`src/rtl/hazard_scoreboard_unit_pkg.sv`:
```
// Shared definitions for the decode-stage RAW hazard scoreboard.
package hazard_scoreboard_unit_pkg;

  // Default register-index and stall-counter widths.
  localparam int unsigned REG_W_DEF = 4;
  localparam int unsigned CNT_W_DEF = 16;

  // Scoreboard entry layout, MSB to LSB: {valid, dest[REG_W-1:0], load}.
  localparam int unsigned ENTRY_W = REG_W_DEF + 2;

  // Bit positions of the single-bit fields in an entry of a given width.
  localparam int unsigned ENTRY_LOAD_BIT = 0;

  // A bubble is an empty slot: not valid, dest 0, not a load.
  localparam logic [ENTRY_W-1:0] SB_BUBBLE = '0;

  // Per-cycle action of one scoreboard stage.
  typedef enum logic [1:0] {
    SB_HOLD  = 2'd0,
    SB_LOAD  = 2'd1,
    SB_CLEAR = 2'd2
  } sb_op_e;

  // Entry width for a given register-index width.
  function automatic int unsigned entry_width(input int unsigned reg_w);
    return reg_w + 2;
  endfunction

endpackage

```
`src/rtl/hazard_scoreboard_unit_sb_entry_reg.sv`:
```
// One scoreboard stage: holds a {valid, dest, load} entry, with hold, load and clear.
module sb_entry_reg
  import hazard_scoreboard_unit_pkg::*;
#(
  parameter int unsigned REG_W = REG_W_DEF
) (
  input  logic                          clk,
  input  logic                          rst,
  input  sb_op_e                        op,
  input  logic [entry_width(REG_W)-1:0] load_val,
  output logic [entry_width(REG_W)-1:0] entry
);

  localparam int unsigned EW = entry_width(REG_W);

  logic [EW-1:0] entry_d;
  logic [EW-1:0] entry_q;

  // Next entry: keep, take the new value, or drop to an all-zero bubble.
  always_comb begin
    entry_d = entry_q;
    case (op)
      SB_HOLD:  entry_d = entry_q;
      SB_LOAD:  entry_d = load_val;
      SB_CLEAR: entry_d = '0;
      default:  entry_d = entry_q;
    endcase
  end

  // Entry register with synchronous reset to a bubble.
  always_ff @(posedge clk) begin
    if (rst) begin
      entry_q <= '0;
    end else begin
      entry_q <= entry_d;
    end
  end

  assign entry = entry_q;

endmodule

```
`src/rtl/hazard_scoreboard_unit.sv`:
```
// Decode-stage RAW hazard detector backed by a 2-entry (EXE, MEM) destination scoreboard.
module hazard_scoreboard_unit
  import hazard_scoreboard_unit_pkg::*;
#(
  parameter bit          FORWARD_EN = 1'b0,
  parameter int unsigned REG_W      = REG_W_DEF,
  parameter int unsigned CNT_W      = CNT_W_DEF
) (
  input  logic             clk,
  input  logic             rst,
  input  logic             id_valid,
  input  logic [REG_W-1:0] id_src1,
  input  logic [REG_W-1:0] id_src2,
  input  logic             id_two_src,
  input  logic             id_wb_en,
  input  logic             id_mem_r_en,
  input  logic [REG_W-1:0] id_dest,
  input  logic             freeze,
  input  logic             flush,
  output logic             hazard,
  output logic             exe_valid,
  output logic [REG_W-1:0] exe_dest,
  output logic             mem_valid,
  output logic [REG_W-1:0] mem_dest,
  output logic [CNT_W-1:0] stall_count
);

  localparam int unsigned EW = entry_width(REG_W);

  logic [EW-1:0] exe_entry;
  logic [EW-1:0] mem_entry;
  logic [EW-1:0] id_entry;
  sb_op_e        exe_op;
  sb_op_e        mem_op;

  logic          exe_load;
  logic          m_exe;
  logic          m_mem;
  logic          raw_hit;
  logic          issue;

  logic [CNT_W-1:0] cnt_d;
  logic [CNT_W-1:0] cnt_q;

  // Entry field unpacking.
  assign exe_valid = exe_entry[EW-1];
  assign exe_dest  = exe_entry[EW-2:1];
  assign exe_load  = exe_entry[ENTRY_LOAD_BIT];
  assign mem_valid = mem_entry[EW-1];
  assign mem_dest  = mem_entry[EW-2:1];

  assign id_entry  = {id_wb_en, id_dest, id_mem_r_en};

  // Source comparison against each valid scoreboard entry.
  always_comb begin
    m_exe = exe_valid &
            ((id_src1 == exe_dest) | (id_two_src & (id_src2 == exe_dest)));
    m_mem = mem_valid &
            ((id_src1 == mem_dest) | (id_two_src & (id_src2 == mem_dest)));
  end

  // With forwarding only a load still in EXE cannot be bypassed.
  always_comb begin
    if (FORWARD_EN) begin
      raw_hit = m_exe & exe_load;
    end else begin
      raw_hit = m_exe | m_mem;
    end
  end

  // Reset is gated in so a stall drops in the same cycle reset is applied,
  // before the synchronous clear of the entries takes effect.
  always_comb begin
    hazard = ~rst & id_valid & ~flush & raw_hit;
    issue  = id_valid & ~hazard & ~flush;
  end

  // Stage control: freeze holds both entries; otherwise MEM takes EXE and
  // EXE takes the issuing instruction or a bubble.
  always_comb begin
    exe_op = SB_HOLD;
    mem_op = SB_HOLD;
    if (!freeze) begin
      mem_op = SB_LOAD;
      exe_op = issue ? SB_LOAD : SB_CLEAR;
    end
  end

  sb_entry_reg #(.REG_W(REG_W)) u_exe_entry (
    .clk      (clk),
    .rst      (rst),
    .op       (exe_op),
    .load_val (id_entry),
    .entry    (exe_entry)
  );

  sb_entry_reg #(.REG_W(REG_W)) u_mem_entry (
    .clk      (clk),
    .rst      (rst),
    .op       (mem_op),
    .load_val (exe_entry),
    .entry    (mem_entry)
  );

  // Saturating count of cycles spent stalling while the pipeline advances.
  always_comb begin
    cnt_d = cnt_q;
    if (hazard && !freeze && (cnt_q != '1)) begin
      cnt_d = cnt_q + CNT_W'(1);
    end
  end

  // Stall counter register, cleared only by reset.
  always_ff @(posedge clk) begin
    if (rst) begin
      cnt_q <= '0;
    end else begin
      cnt_q <= cnt_d;
    end
  end

  assign stall_count = cnt_q;

endmodule

```
`config.mk`:
```
export PLATFORM = asap7
export DESIGN_NAME = hazard_scoreboard_unit
export DESIGN_NICKNAME = d
export VERILOG_FILES = /design/src/rtl/hazard_scoreboard_unit_pkg.sv /design/src/rtl/hazard_scoreboard_unit_sb_entry_reg.sv /design/src/rtl/hazard_scoreboard_unit.sv
export SDC_FILE = /design/constraint.sdc
export NUM_CORES = 1
export LEC_CHECK = 0
export ABC_AREA = 1
export BUFFER_PORTS_ARGS = -buffer_cell BUFx2_ASAP7_75t_R
export CAP_MARGIN = 10
export CORE_MARGIN = 3
export CORE_UTILIZATION = 55
export CORNER = WC
export DETAILED_ROUTE_END_ITERATION = 7
export MAX_ROUTING_LAYER = M5
export PLACE_DENSITY = 0.81
export SYNTH_ARGS = -nofsm -noshare
export SYNTH_HDL_FRONTEND = slang
export SYNTH_SLANG_ARGS = --single-unit
```
`constraint.sdc`:
```
# times in ps, capacitances in fF
create_clock -name clk -period 699 [get_ports clk]
set_input_delay 209.7 -clock clk [delete_from_list [all_inputs] [get_ports clk]]
set_output_delay 209.7 -clock clk [all_outputs]
set_load 5 [all_outputs]
```
# ---- Word-level counts from Yosys, hierarchy flattened
# Cells that the tools add are included.
dict set report totals {
  register_bits 28
  in_bits 20
  out_inout_bits 27
  elab_cells 38
}
dict set report op_classes {
  addsub 1
  eq_ne 9
  muxes 5
  n_bitwise 15
  n_reduce_logical 5
}
# cell count
set op_table {}
lappend op_table {{6-bit one-hot mux with 2 select lines} 2}
lappend op_table {{16-bit by 1-bit adder with 16-bit output, second input constant} 1}
lappend op_table {{4-bit == test} 4}
lappend op_table {{16-bit != test, second input constant} 1}
lappend op_table {{1-bit AND} 9}
lappend op_table {{2-bit two-way mux} 2}
lappend op_table {{2-bit nonzero test} 2}
lappend op_table {{1-bit inverter} 3}
lappend op_table {{1-bit bitwise OR} 3}
lappend op_table {{1-bit by 2-bit == test with 1-bit output, second input constant} 1}
lappend op_table {{2-bit by 1-bit == test with 1-bit output, second input constant} 1}
lappend op_table {{2-bit == test, second input constant} 1}
lappend op_table {{1-bit logical AND} 2}
lappend op_table {{1-bit == test, second input constant} 1}
lappend op_table {{1-bit logical NOT} 1}
lappend op_table {{1-bit two-way mux} 1}

# ---- Logic depth before layout (Yosys ltp)
# Gate-level depths: netlist of the first run.
dict set report logic_depth {
  word_depth 13
  depth_mapped 11
}

# ---- By module
# From an unflattened synthesis of the first run, not the netlist that was laid out.
dict set report hier_totals {
  hier_cells 260
  hier_area_um2 33.578
}
# module instances cells_each area_per_inst_um2 seq_area_each_um2
set by_module_without_submodules {}
lappend by_module_without_submodules {hazard_scoreboard_unit 1 192 25.180 4.666}
lappend by_module_without_submodules {sb_entry_reg 2 34 4.199 1.750}

# ---- Worst setup path after synthesis of the first run
# OpenSTA, ideal clock, no wires.
dict set report synth_timing {
  path_kind {input to output}
  start {input port id_src1[1]}
  end {output port hazard}
  t_arrival_ps 398.8
  t_required_ps 489.3
  slack_ps 90.5
  stages 6
  path_buffers 0
  path_cell_list {XNOR2x2 > NOR2x1 > NAND2x1 > INVx1 > OAI21x1 > AOI21x1}
}
dict set report synth_between {
  elab_chain_len 5
  elab_cells_between_ends 8
  cone_classes {eq/ne: 2; bitwise: 6}
}
# item line_no
set synth_rtl {}
lappend synth_rtl {{from (decl)} hazard_scoreboard_unit.sv:12} ;# input logic [REG_W-1:0] id_src1,
lappend synth_rtl {{4-bit == test, on equally long branches} {hazard_scoreboard_unit.sv:57, hazard_scoreboard_unit.sv:59}}
lappend synth_rtl {{1-bit bitwise OR, on equally long branches} {hazard_scoreboard_unit.sv:57, hazard_scoreboard_unit.sv:59}}
lappend synth_rtl {{1-bit AND, on equally long branches} {hazard_scoreboard_unit.sv:56, hazard_scoreboard_unit.sv:58}}
lappend synth_rtl {{1-bit bitwise OR (*)} hazard_scoreboard_unit.sv:67} ;# raw_hit = m_exe | m_mem;
lappend synth_rtl {{1-bit AND (*)} hazard_scoreboard_unit.sv:74} ;# hazard = ~rst & id_valid & ~flush & raw_hit;
lappend synth_rtl {{to (decl)} hazard_scoreboard_unit.sv:20} ;# output logic hazard,
# Every way passes the cells marked *; elsewhere a longest branch is shown, timed or not.

# ---- Worst setup path after layout of the first run
dict set report layout_timing {
  start {input port id_src2[1]}
  end {output port hazard}
}
dict set report layout_between {
  elab_chain_len 6
  elab_cells_between_ends 10
  cone_classes {eq/ne: 2; bitwise: 8}
}
# item line_no
set layout_rtl {}
lappend layout_rtl {{from (decl)} hazard_scoreboard_unit.sv:13} ;# input logic [REG_W-1:0] id_src2,
lappend layout_rtl {{4-bit == test, on equally long branches} {hazard_scoreboard_unit.sv:57, hazard_scoreboard_unit.sv:59}}
lappend layout_rtl {{1-bit AND, on equally long branches} {hazard_scoreboard_unit.sv:57, hazard_scoreboard_unit.sv:59}}
lappend layout_rtl {{1-bit bitwise OR, on equally long branches} {hazard_scoreboard_unit.sv:57, hazard_scoreboard_unit.sv:59}}
lappend layout_rtl {{1-bit AND, on equally long branches} {hazard_scoreboard_unit.sv:56, hazard_scoreboard_unit.sv:58}}
lappend layout_rtl {{1-bit bitwise OR (*)} hazard_scoreboard_unit.sv:67}
lappend layout_rtl {{1-bit AND (*)} hazard_scoreboard_unit.sv:74}
# Marked as above.

==> impl_metrics.toml, run 1 <==
[outcome]
status = "finished, final reports clean"

[detailed_routing]
vias = 1902
firstDrtPassIters = 3
initialDrtViolationCount = 67
via_per_inst = 5.962
ant_nets = 0
routedWlPerCell_um = 1.843
routed_wl_um = 588
drc = 0

[final_layout]
final_nets = 289
drive_above_1_share_pct = 43.07
regArea_um2 = 7.582
syn2layout_area_growth_pct = 14.14
nFillCells = 305
multi_input_area_um2 = 18.97
finalNonFillerCells = 319
diodes = 0

[timing]
rsz0062_at_grt = "false"
totalNegativeSetupSlack_ps = 0
skew_ps = 9.382
finalSetupViolCount = 0
final_hold_viol_count = 0
fin_crit_ps = 673.7
fmax_ghz = 1.484
worst_pin_slew_ps = 162.2
maxSlewViolCount = 0
slew_headroom_pct = 49.30
period_share_pct = 96.38

[floorplanning]
ios = 47
die-height_um = 13.32
core_area_um2 = 51.18
die_area_um2 = 177.5
initial_core_util_pct = 57.63
fp.dieW_um = 13.32
num_rows = 26

[critical_path]
cp_data_required_time_ps = 489
worstSetupPathType = "in -> out"
cp-end-kind = "output pin"
path_max_fanout = 3
start_kind = "primary input"
critPathSlowestCell = "BUFx2"
slowest_delay_ps = 51
worstPathCellList = "BUFx2 > INVx1 > NAND2x1 > AOI21x1 > NAND2x1 > NOR2x1 > OAI21x1 > AOI21x1 > BUFx2"
crit_arrival_ps = 464

[clock_network]
insertion_delay_ps = 77
ctsHoldBuffers = 0
htreeDepth = 1
cts_tree = "done"
cts.sinks = 26
clk_pin_slew_ps = 72
cts_root_buffer = "BUFx2"
clockBufferDepth = 2
cts_setup_buffers = 0
cts_resized = 0
cts_made_buffers = 3

[logic_synthesis]
syn-instance-count = 225
synth_area_um2 = 29.50
yosysUniqueCellTypes = 28
ys_warn_count = 1
ys_seq_elements = 26
yosysSeqAreaShare_pct = 25.70
syn_nets = 245
syn_area_per_cell_um2 = 0.1311

[global_route]
grt_overflow_total = 0
grt_pass1_wl_um = 930
grt_start_max_net_pins = 18
grt_util_all_layers_pct = 5.292
grt_pass1_vias = 1915

[pwr]
p_leak_nw = 409.8
pwr_density_cell_nw_per_um2 = 1890
vdd_drop_max_mv = 0.5757

[place]
hpwl_um = 486.2
port_buffers = 45
routabilityCongestion = 0.5488
dpl.cell_count = 316

[run]
drv_cap = 0

[worst_hold_path]
hp-class = "reg -> reg"
## worst max-delay path: cells and delay by family
family	cells	cell delay, ps
AO/OA/AOI/OAI	3	89
AND/OR/NAND/NOR	3	61
buffers and inverters	3	101
## layer usage
| layer | GRT usage [%] | share of wire (%) | wire length [µm] | up-vias |
|---|---|---|---|---|
| M4 | 2.128 | 10 | 59 | 33 |
| M1 | - | - | - | 790 |
| M3 | 7.551 | 44 | 260 | 72 |
| M7 | - | 0 | 0 | - |
| M2 | 8.110 | 37 | 217 | 1007 |
| M6 | - | 0 | 0 | 0 |
| M5 | 2.162 | 8.5 | 50 | 0 |
## stage by stage
step | hold slack (ps) | util (%) | cell area [µm²] | worst slack, ps | power (mW)
6_report | 102.3 | 65.78 | 33.67 | 25.29 | 0.06363
3_3_place_gp | 102.8 | 65.36 | 33.45 | 25.82 | 0.05114
5_1_grt | 107.3 | 65.78 | 33.67 | 13.31 | 0.06556
4_1_cts | 103.5 | 65.78 | 33.67 | 23.98 | 0.06392
3_5_place_dp | 104.8 | 65.36 | 33.45 | 24.96 | 0.05128
2_1_floorplan | 114.0 | - | 29.50 | 90.52 | 0.04823
## cell type report
type | instances | share of cell area (%)
Sequential cell | 26 | 22.52
Clock buffer | 3 | 0.6496
Tap cell | 52 | 4.504
Timing Repair Buffer | 47 | 10.18
Inverter | 37 | 5.803
Multi-Input combinational cell | 154 | 56.34
## registers in the layout, indices dropped and copies added (netlist names)
signal and cells:
stall_count 16, u_exe_entry.entry 5, u_mem_entry.entry 5
## cells in the mapped netlist (all sizes together)
library cell	instances	area, µm²
INV	37	1.954
DFFHQN	26	7.582
NOR2	26	2.449
AOI21	21	2.449
NAND3	21	3.630
OAI21	18	2.100
XNOR2	13	2.158
XOR2	12	1.925
OA21	10	1.021
AND2	9	0.7873
BUF	8	0.9914
NAND2	8	0.8748
AO21	7	0.6124
AND3	6	0.5395
NOR3	2	0.3208
AND4	1	0.1021
## cell families (layout without fill, tap and decap cells)
group	Yosys count	after routing	share of synthesized area (%)
AND/OR/NAND/NOR	73	73	29.51
AO/OA/AOI/OAI	56	56	20.96
buffers and inverters	45	87	9.985
flip-flops	26	26	25.70
XOR/XNOR	25	25	13.84
## where the power goes
group          switching [mW]  internal (mW)  total (mW)
Combinational         0.00709        0.00610      0.0135
Clock                  0.0104        0.00350      0.0139
Sequential           0.000914         0.0352      0.0362
Total                  0.0184         0.0448      0.0636
## layout by cell type, fill, tap and decap left out, types with 4 or more instances in the layout
cell	synthesis	routed
OA21x2	10	10
AO21x1	7	7
AND3x1	5	5
INVx1	20	20
NAND3x1	19	19
XOR2x2	12	12
AOI21x1	21	21
NOR2x1	23	23
DFFHQNx1	26	26
OAI21x1	18	18
NAND2x1	5	5
AND2x2	9	9
BUFx2	2	50
XNOR2x1	5	5
INVx2	12	12
INVx3	4	4
XNOR2x2	8	8
## worst paths after layout
path,startpoint,endpoint,slack (ps),cells after the start
worst max-delay path,id_src2[1],hazard,25,9
worst min-delay path,stall_count[14]$_SDFFE_PP0P_,stall_count[14]$_SDFFE_PP0P_,102,3
worst max register to register,stall_count[0]$_SDFFE_PP0P_,stall_count[4]$_SDFFE_PP0P_,207,8
worst min register to register,stall_count[14]$_SDFFE_PP0P_,stall_count[14]$_SDFFE_PP0P_,102,3
(Power assumes the default switching activity.)
==> run 2: changes to the inputs <==
--- a/config.mk
+++ b/config.mk
@@ -14,6 +14,8 @@
 export DETAILED_ROUTE_END_ITERATION = 7
 export MAX_ROUTING_LAYER = M5
 export PLACE_DENSITY = 0.81
+export RECOVER_POWER = 100
 export SYNTH_ARGS = -nofsm -noshare
 export SYNTH_HDL_FRONTEND = slang
 export SYNTH_SLANG_ARGS = --single-unit
+export TNS_END_PERCENT = 20
==> impl_metrics.toml, run 2 (synthesis results as in run 1) <==
[critical_path]
path_max_fanout = 3
worstSetupPathType = "in -> out"
cp-end-kind = "output pin"
crit_arrival_ps = 464
start_kind = "primary input"
cp_data_required_time_ps = 489

[pwr]
vdd_drop_max_mv = 0.5733
p_leak_nw = 392.9
pwr_density_cell_nw_per_um2 = 1896

[clock_network]
cts_setup_buffers = 0
clk_pin_slew_ps = 68
cts_resized = 0
htreeDepth = 1
cts_tree = "done"
cts.sinks = 26
insertion_delay_ps = 75
cts_root_buffer = "BUFx2"
cts_made_buffers = 3
ctsHoldBuffers = 0
clockBufferDepth = 2

[detailed_routing]
vias = 1871
m2_length_um = 217
wl_m4_um = 59
ant_nets = 0
firstDrtPassIters = 3
via_per_inst = 5.865
initialDrtViolationCount = 77
drc = 0
wl_m3_um = 255
routed_wl_um = 583
routedWlPerCell_um = 1.828

[place]
dpl_worst_slack_ps = 24.96
hpwl_um = 486.2
routabilityCongestion = 0.5488
dpl.cell_count = 316
port_buffers = 45

[final_layout]
final_nets = 289
finalNonFillerCells = 319
diodes = 0
multi_input_area_um2 = 18.91
syn2layout_area_growth_pct = 13.10
regArea_um2 = 7.582
nFillCells = 312
final_cell_mix = "BUFx2, INVx1, DFFHQNx1, NOR2x1, AOI21x1"
drive_above_1_share_pct = 37.83
final_common_cell = "BUFx2"
largest_reg_flops = 16

[timing]
setup_slack_ps = 25.25
slew_headroom_pct = 1.569
maxSlewViolCount = 0
totalNegativeSetupSlack_ps = 0
final_hold_viol_count = 0
worst_pin_slew_ps = 315.0
rsz0062_at_grt = "false"
fin_crit_ps = 673.7
hold_slack_ps = 102.3
skew_ps = 7.969
finalSetupViolCount = 0
fmax_ghz = 1.484
period_share_pct = 96.39

[run]
drv_cap = 0

[global_route]
grt_overflow_total = 0
grt_start_max_net_pins = 18
grt_pass1_wl_um = 930
grt_util_all_layers_pct = 5.292
grt_pass1_vias = 1915

[floorplanning]
die_area_um2 = 177.5
fp.dieW_um = 13.32
core_area_um2 = 51.18
num_rows = 26
initial_core_util_pct = 57.63
die-height_um = 13.32
ios = 47

[worst_hold_path]
hp-class = "reg -> reg"

[outcome]
status = "finished, final reports clean"
## run 2: cell types whose count changed in the layout (fill, tap and decap cells not counted)
cell    change
INVx1      +13
INVx2       -9
INVx3       -4
NOR2x1      +1
NOR2x2      -1
## run 2: worst paths after layout
check	to	startpoint	depth (start not counted)	slack (ps)
worst min register to register	stall_count[14]$_SDFFE_PP0P_	stall_count[14]$_SDFFE_PP0P_	3	102
worst max-delay path	hazard	id_src2[1]	9	25
worst max register to register	stall_count[14]$_SDFFE_PP0P_	u_exe_entry.entry[2]$_SDFFE_PP0P_	8	161
worst min-delay path	stall_count[14]$_SDFFE_PP0P_	stall_count[14]$_SDFFE_PP0P_	3	102
## run 2: layout make-up
class                           instances  share of cell area, %
Sequential cell                        26                  22.73
Multi-Input combinational cell        154                  56.69
Clock buffer                            3                 0.6556
Tap cell                               52                  4.545
Inverter                               37                  5.114
Timing Repair Buffer                   47                  10.27
## run 2: where the power goes
group	switching (mW)	internal, mW
clock network	0.0101	0.00350
logic	0.00704	0.00611
registers	0.000897	0.0352
total	0.0181	0.0448
## run 2: per-stage QoR
| step | power [mW] | instance area (µm²) | utilization, % |
|---|---|---|---|
| finish | 0.06326 | 33.36 | 65.19 |
| CTS | 0.06392 | 33.67 | 65.78 |
| global route | 0.06549 | 33.36 | 65.19 |
| detailed placement | 0.05128 | 33.45 | 65.36 |
| floorplan | 0.04823 | 29.50 | - |
| global placement | 0.05114 | 33.45 | 65.36 |
## run 2: critical path, cell delays in order
cell,delay [ps]
BUFx2,31
INVx1,19
NAND2x1,19
AOI21x1,27
NAND2x1,24
NOR2x1,19
OAI21x1,30
AOI21x1,32
BUFx2,51
## run 2: routing by layer
layer | global-route usage, % | part of all wire (%)
M6 | - | 0
M3 | 7.551 | 44
M2 | 8.110 | 37
M7 | - | 0
M4 | 2.128 | 10
M5 | 2.162 | 8.6
